<file path="src/rtl/vga_timing_gen.sv">
// VGA raster timing generator: clock divider, horizontal/vertical counters,
// registered sync/blanking decode, tick pulses and a completed-frame counter.
module vga_timing_gen #(
   parameter int CLK_DIV     = 4,
   parameter int H_TOTAL     = 800,
   parameter int H_SYNC      = 96,
   parameter int H_VIS_START = 144,
   parameter int H_VIS_END   = 783,
   parameter int V_TOTAL     = 525,
   parameter int V_SYNC      = 2,
   parameter int V_VIS_START = 35,
   parameter int V_VIS_END   = 514
) (
   input  logic        clk,
   input  logic        rst_n,
   input  logic        en,
   output logic        hSync,
   output logic        vSync,
   output logic        bright,
   output logic [9:0]  hCount,
   output logic [9:0]  vCount,
   output logic        pixTick,
   output logic        lineTick,
   output logic        frameTick,
   output logic [15:0] frameCount
);

   localparam int DIV_W = (CLK_DIV > 1) ? $clog2(CLK_DIV) : 1;
   localparam logic [DIV_W-1:0] DIV_MAX = DIV_W'(CLK_DIV - 1);
   localparam logic [9:0] H_LAST = 10'(H_TOTAL - 1);
   localparam logic [9:0] V_LAST = 10'(V_TOTAL - 1);

   logic [DIV_W-1:0] r_div_p0;
   logic [9:0]       r_hcnt_p0;
   logic [9:0]       r_vcnt_p0;
   logic [15:0]      r_frame_p0;
   logic             r_hsync_p0;
   logic             r_vsync_p0;
   logic             r_bright_p0;

   logic [DIV_W-1:0] w_div_nxt;
   logic [9:0]       w_hcnt_nxt;
   logic [9:0]       w_vcnt_nxt;
   logic             w_pix;
   logic             w_line;
   logic             w_frame;

   // Sync outputs are active-low: high once the counter leaves the sync band.
   function automatic logic f_sync_n(input logic [9:0] cnt, input logic [9:0] width);
      return !(cnt < width);
   endfunction

   function automatic logic f_bright(input logic [9:0] h, input logic [9:0] v);
      return (h >= 10'(H_VIS_START)) && (h <= 10'(H_VIS_END)) &&
             (v >= 10'(V_VIS_START)) && (v <= 10'(V_VIS_END));
   endfunction

   // Ticks are gated by rst_n so they drop immediately, even with CLK_DIV=1.
   always_comb begin
      w_pix   = rst_n & en & (r_div_p0 == DIV_MAX);
      w_line  = w_pix & (r_hcnt_p0 == H_LAST);
      w_frame = w_line & (r_vcnt_p0 == V_LAST);
   end

   always_comb begin
      w_div_nxt  = r_div_p0;
      w_hcnt_nxt = r_hcnt_p0;
      w_vcnt_nxt = r_vcnt_p0;
      if (en) begin
         w_div_nxt = (r_div_p0 == DIV_MAX) ? '0 : r_div_p0 + 1'b1;
      end
      if (w_pix) begin
         w_hcnt_nxt = (r_hcnt_p0 == H_LAST) ? '0 : r_hcnt_p0 + 10'd1;
      end
      if (w_line) begin
         w_vcnt_nxt = (r_vcnt_p0 == V_LAST) ? '0 : r_vcnt_p0 + 10'd1;
      end
   end

   // Stage p0: counters plus decode of their next values, so sync and
   // bright switch on the very edge the counts change.
   always_ff @(posedge clk or negedge rst_n) begin
      if (!rst_n) begin
         r_div_p0    <= '0;
         r_hcnt_p0   <= '0;
         r_vcnt_p0   <= '0;
         r_frame_p0  <= '0;
         r_hsync_p0  <= 1'b0;
         r_vsync_p0  <= 1'b0;
         r_bright_p0 <= 1'b0;
      end else if (en) begin
         r_div_p0    <= w_div_nxt;
         r_hcnt_p0   <= w_hcnt_nxt;
         r_vcnt_p0   <= w_vcnt_nxt;
         r_hsync_p0  <= f_sync_n(w_hcnt_nxt, 10'(H_SYNC));
         r_vsync_p0  <= f_sync_n(w_vcnt_nxt, 10'(V_SYNC));
         r_bright_p0 <= f_bright(w_hcnt_nxt, w_vcnt_nxt);
         if (w_frame) begin
            r_frame_p0 <= r_frame_p0 + 16'd1;
         end
      end
   end

   assign hSync      = r_hsync_p0;
   assign vSync      = r_vsync_p0;
   assign bright     = r_bright_p0;
   assign hCount     = r_hcnt_p0;
   assign vCount     = r_vcnt_p0;
   assign pixTick    = w_pix;
   assign lineTick   = w_line;
   assign frameTick  = w_frame;
   assign frameCount = r_frame_p0;

endmodule

</file>
<file path="config.mk">
export PLATFORM = asap7
export DESIGN_NAME = vga_timing_gen
export DESIGN_NICKNAME = d
export VERILOG_FILES = /design/src/rtl/vga_timing_gen.sv
export SDC_FILE = /design/constraint.sdc
export NUM_CORES = 1
export LEC_CHECK = 0
export ABC_CLOCK_PERIOD_IN_PS = 877
export BUFFER_PORTS_ARGS = -buffer_cell BUFx4_ASAP7_75t_R
export CAP_MARGIN = 0
export CELL_PAD_IN_SITES_DETAIL_PLACEMENT = 0
export CELL_PAD_IN_SITES_GLOBAL_PLACEMENT = 2
export CORE_AREA = 3 3 14.1 14.3
export CORNER = TC
export CTS_CLUSTER_DIAMETER = 20
export DETAILED_ROUTE_END_ITERATION = 16
export DIE_AREA = 0 0 17.1 17.3
export PLACE_DENSITY = 0.66
export SYNTH_ARGS = -nofsm -noshare
export SYNTH_HDL_FRONTEND = slang
export SYNTH_SLANG_ARGS = --single-unit
</file>
<file path="constraint.sdc">
# times in ps, capacitances in fF
create_clock -name clk -period 877 [get_ports clk]
set_clock_uncertainty 10 [all_clocks]
set_input_delay 43.85 -clock clk [delete_from_list [all_inputs] [get_ports clk]]
set_output_delay 43.85 -clock clk [all_outputs]
set_load 1 [all_outputs]
</file>
==> results.cfg, run 1 <==
[outcome]
run_status = finished, final reports clean

[sta]
max_slew_margin = 0.661
fmaxAchievable_mhz = 2170
final-max-slew-violation-count = 0
final-hold-violation-count = 0
tns_ps = 0
grt_setup_unrepaired = false
final.period_utilization = 0.526
setup_slack_ps = 416
setup-violations-final = 0
worstMarginPinSlew_ps = 108
period_minus_slack_ps = 461
hold-worst-slack_ps = 5.13

[setup_path]
worstReg2RegStart = hCount[1]
cp_num_buf_inv = 0
crit_arrival_ps = 493
critical_register_to_register_path_endpoint = frameCount[15]
crit_path_cell_trace = OR4x1 > OR4x1 > OR5x1 > OR5x1 > OR5x1 > OR4x1 > XNOR2x1
path_class = reg -> reg
regToRegSetupSlack_ps = 416
timing.critical_path.slowest_stage_cell = DFFASRHQNx1
worst_setup_path_end_kind = flop
r2r_cells = 7
timing.critical_path.from_type = flop
cpLargestDelayFamily = simple AND/OR/NAND/NOR gates
crit_path_max_fanout = 8
cpPeakStageDelay_ps = 71
critPathRequiredTime_ps = 908

[floorplanning]
placementRows = 40
initial_utilization = 0.299
design.portCount = 45
core_footprint_um2 = 120
chipHeight_um = 17.3
floorplan.die.width_um = 17.1
die_outline_area_um2 = 296

[finish]
finalInstanceArea_um2 = 44.6
total_area_of_multi_input_combinational_cells_um2 = 17.7
layout-drive-gt1-share = 0.330
fillCellCount = 627
post_layout_nonfiller_instances = 416
syn_to_final_growth_pct = 24.8
register_area_um2 = 15.5
final_standard_cell_utilization_of_the_core = 0.373
layout_commonest_cell = BUFx4
finalNetCount = 339
mostFrequentLayoutCells = 49 x BUFx4, 44 x INVx1, 41 x DFFASRHQNx1, 41 x TIEHIx1, 26 x XNOR2x2
diodes = 0

[detailed_routing]
residual_drc = 0
wl_m4_um = 65
drt_wl_total_um = 821
m3WireLength_um = 389
detailedRoute.firstPassIterationCount = 2
drt-vias-per-instance = 6.01
drtAntennaViolNets = 0
drt_first_iter_violations = 24
detail_route.wirelength.m2_um = 340
vias = 2500
wl_per_cell_um = 1.97

[placement]
io_buffer_count = 44
gp_congestion = 0.503
placedCellCount = 408
dp_hpwl_um = 660
detailedPlace.worstSlack_ps = 383
dpl-instance-area_um2 = 43.8

[global_routing]
grt_use_m4 = 0.0158
global_route_wire_length_before_repair_um = 1300
track_usage = 0.0341
grt_start_max_net_pins = 43
grt_overflow_total = 0
grt.busiest_layer = M2
first_global_vias = 2386
m2_usage = 0.0739
grtUsagem3 = 0.0668

[run]
drv.max_cap_violation_count = 0

[clock_network]
cts.sink_count = 41
cts_buffers = 5
tritoncts = built
cts_htree_levels = 2
path_clk_slew_ps = 25
clock_latency_ps = 57
clk_root_buf = BUFx4
ctsLongestPathBuffers = 2

[yosys]
synthesis.instances = 251
postSynthAreaPerCell_um2 = 0.142
mappedNetlistArea_um2 = 35.8
post_synthesis_register_bit_count = 41
ys_warn_count = 1
synth.distinct_cells = 29
seq_area_frac_synth = 0.435

[min_path]
holdCritPathClass = in -> async

[pwr]
powerDensity_mw_per_mm2 = 2810
design_power_total_mw = 0.126
vdd_drop_max_mv = 1.33
leakage_nw = 33.7
[cells by family (layout without fill, tap and decap cells)]
logic type / after synthesis / after routing / synth area share
flip-flops: 41 / 41 / 0.435
AO/OA/AOI/OAI: 25 / 25 / 0.0836
AND/OR/NAND/NOR: 105 / 105 / 0.285
XOR/XNOR: 28 / 28 / 0.126
other: 1 / 41 / 0.00122
buffers and inverters: 51 / 96 / 0.0693
[state kept, by name, summed over array words and instances (netlist names)]
signal	count
bright	1
frameCount	16
hCount	10
hSync	1
r_div_p0	2
vCount	10
vSync	1
[worst max-delay path by stage]
stage	start	to	slack (ps)	cells past startpoint
final	hCount[1]	frameCount[15]	416	7
after global routing	hCount[1]	frameCount[15]	402	7
after CTS	hCount[1]	frameCount[15]	414	7
after detailed placement	rst_n	frameCount[15]	383	8
after global placement	rst_n	frameCount[15]	388	8
after floorplan	hCount[1]	frameCount[15]	441	8
[worst register-to-register path, delay by kind of cell, from the launching register on]
kind	cells	stage delay (ps)
simple gates	6	352
flops	1	71
xor+xnor	1	14
[synth_stat cells, drive strengths merged]
| cell type | count | area share |
|---|---|---|
| AO31 | 1 | 0.0065 |
| OA211 | 1 | 0.0033 |
| NAND3 | 2 | 0.0090 |
| AND2 | 9 | 0.022 |
| DFFASRHQN | 41 | 0.43 |
| AO21 | 5 | 0.012 |
| NOR2 | 10 | 0.024 |
| OAI21 | 6 | 0.020 |
| AOI21 | 3 | 0.0098 |
| OR4 | 10 | 0.029 |
| BUF | 7 | 0.015 |
| OA22 | 1 | 0.0041 |
| OA31 | 1 | 0.0061 |
| TIEHI | 1 | 0.0012 |
| AND5 | 3 | 0.0098 |
| OAI22 | 1 | 0.0041 |
| OA21 | 5 | 0.014 |
| INV | 44 | 0.054 |
| OR2 | 15 | 0.037 |
| NOR3 | 3 | 0.013 |
| XNOR2 | 28 | 0.13 |
| AND3 | 9 | 0.022 |
| AO22 | 1 | 0.0037 |
| OR3 | 18 | 0.044 |
| AND4 | 8 | 0.023 |
| OR5 | 10 | 0.033 |
| NAND2 | 8 | 0.020 |
[layer usage]
metal	up-vias	part of all wire
M4	29	0.079
M5	0	0.030
M6	0	0
M3	104	0.47
M7	-	0
M2	1404	0.41
M1	963	-
[repair_timing]
action / in CTS / in global routing
endpoints found under the hold margin: 41 / 0
gates resized for setup: 0 / 0
setup buffers: 0 / 0
hold buffers: 1 / 0
[area by class of cell]
type	instances	share of cell area
Clock buffer	6	0.0160
Clock inverter	1	0.00163
Inverter	44	0.0431
Multi-Input combinational cell	158	0.396
Sequential cell	41	0.348
Tap cell	80	0.0523
Tie cell	41	0.0402
Timing Repair Buffer	45	0.102
[power by group]
part,switching [mW],internal [mW],total (mW)
clock,0.0178,0.0156,0.0334
sequential,0.00658,0.0509,0.0575
combinational,0.0149,0.0197,0.0347
(Power assumes the default switching activity.)
==> inputs of run 2 (changes only) <==
Settings changed: ABC_CLOCK_PERIOD_IN_PS 877 to 390, PLACE_DENSITY 0.66 to 0.68.
Clock period 877 ps to 390 ps, I/O delays scaled along.
==> results.cfg, run 2 (synthesis gave the netlist of run 1 again) <==
[outcome]
run_status = complete, but fails checks
violations = setup timing

[finish]
layout-drive-gt1-share = 0.403
diodes = 0
fillCellCount = 649
largest_register_ff_count = 16
mostFrequentLayoutCells = 49 x BUFx4, 44 x INVx1, 41 x DFFASRHQNx1, 41 x TIEHIx1, 37 x BUFx3
syn_to_final_growth_pct = 35.0
total_area_of_multi_input_combinational_cells_um2 = 17.8
finalInstanceArea_um2 = 48.3
layout_commonest_cell = BUFx4
finalNetCount = 377
register_area_um2 = 15.5

[setup_path]
path_class = reg -> reg
timing.critical_path.from_type = flop
worst_setup_path_end_kind = flop
timing.critical_path.slowest_stage_cell = DFFASRHQNx1
crit_arrival_ps = 427
critPathRequiredTime_ps = 421
crit_path_cell_trace = OR4x1 > OR4x1 > OR5x1 > OR5x1 > OR5x1 > OR4x1 > XNOR2x1
cpPeakStageDelay_ps = 64
crit_path_max_fanout = 3

[floorplanning]
placementRows = 40
initial_utilization = 0.299
design.portCount = 45
core_footprint_um2 = 120
floorplan.die.width_um = 17.1
die_outline_area_um2 = 296
chipHeight_um = 17.3

[sta]
max_slew_margin = 0.579
worstMarginPinSlew_ps = 135
tns_ps = -8.05
final-hold-violation-count = 0
final-max-slew-violation-count = 0
setup-violations-final = 2
final.period_utilization = 1.01
grt_setup_unrepaired = true
setup_slack_ps = -5.31
period_minus_slack_ps = 395
fmaxAchievable_mhz = 2530

[detailed_routing]
m3WireLength_um = 413
drtAntennaViolNets = 0
residual_drc = 0
vias = 2688
wl_m4_um = 65
drt_wl_total_um = 845
drt-vias-per-instance = 5.91
drt_first_iter_violations = 34
detail_route.wirelength.m2_um = 342
wl_per_cell_um = 1.86
detailedRoute.firstPassIterationCount = 3

[global_routing]
grt_overflow_total = 0
grt_start_max_net_pins = 42
grtUsagem3 = 0.0695
m2_usage = 0.0745
first_global_vias = 2471
grt_use_m4 = 0.0145
track_usage = 0.0345
grt.busiest_layer = M2
global_route_wire_length_before_repair_um = 1310

[clock_network]
ctsLongestPathBuffers = 2
path_clk_slew_ps = 24
cts_buffers = 5
clock_latency_ps = 56
tritoncts = built
cts.sink_count = 41
clk_root_buf = BUFx4
cts_htree_levels = 2

[min_path]
holdCritPathClass = in -> async

[run]
drv.max_cap_violation_count = 0

[placement]
gp_congestion = 0.500
dpl-instance-area_um2 = 46.8
io_buffer_count = 44
dp_hpwl_um = 697

[pwr]
powerDensity_mw_per_mm2 = 6550
leakage_nw = 39.8
vdd_drop_max_mv = 2.27
-- run 2: worst paths after layout --
kind,from,slack [ps],depth (start not counted),endpoint
min,rst_n,4,3,frameCount[5]
min in group clk,en,7,3,hSync
max,hCount[3],-5,7,frameCount[15]
min reg2reg,frameCount[15],55,2,frameCount[15]
max reg2reg,hCount[3],-5,7,frameCount[15]
max in group asynchronous,rst_n,328,3,hSync
-- run 2: final cells by class --
| class | instances | share of cell area |
|---|---|---|
| clock buffers | 8 | 0.0205 |
| inverters | 44 | 0.0399 |
| multi-input cells | 158 | 0.369 |
| flip-flops and latches | 41 | 0.322 |
| well taps | 80 | 0.0483 |
| tie cells | 41 | 0.0371 |
| repair buffers | 83 | 0.163 |
-- run 2: repair_timing --
item,4_1_cts,5_1_grt
cloned,0,0
pin swaps,0,0
endpoints found under the hold margin,44,0
setup buffers,1,2
hold buffers,2,0
endpoints found under the setup margin,4,4
gates resized for setup,0,1
-- run 2: critical path, delay by kind of cell, from the launching register on --
kind | cells | cell delay (ps)
flip-flops | 1 | 64
XOR/XNOR | 1 | 14
AND/OR/NAND/NOR | 6 | 293
-- run 2: stage by stage --
step	hold WS [ps]	util	instances	power (mW)	setup slack, ps
2_1_floorplan	-11.7	-	291	0.181	-42.7
3_3_place_gp	53.3	0.391	442	0.230	-4.39
3_5_place_dp	53.6	0.391	442	0.230	-8.67
4_1_cts	4.78	0.401	453	0.317	-7.44
5_1_grt	4.25	0.404	455	0.329	-15.2
6_report	3.66	0.404	455	0.316	-5.31
-- run 2: report_power, final --
group / internal (mW) / switching (mW) / total [mW]
clock network: 0.0471 / 0.0402 / 0.0873
registers: 0.114 / 0.00855 / 0.123
logic: 0.0605 / 0.0456 / 0.106
-- run 2: per-layer routing --
metal | part of all wire | vias to the layer above
M5 | 0.028 | 0
M4 | 0.077 | 29
M6 | 0 | 0
M3 | 0.49 | 112
M2 | 0.40 | 1506
M7 | 0 | -
M1 | - | 1041
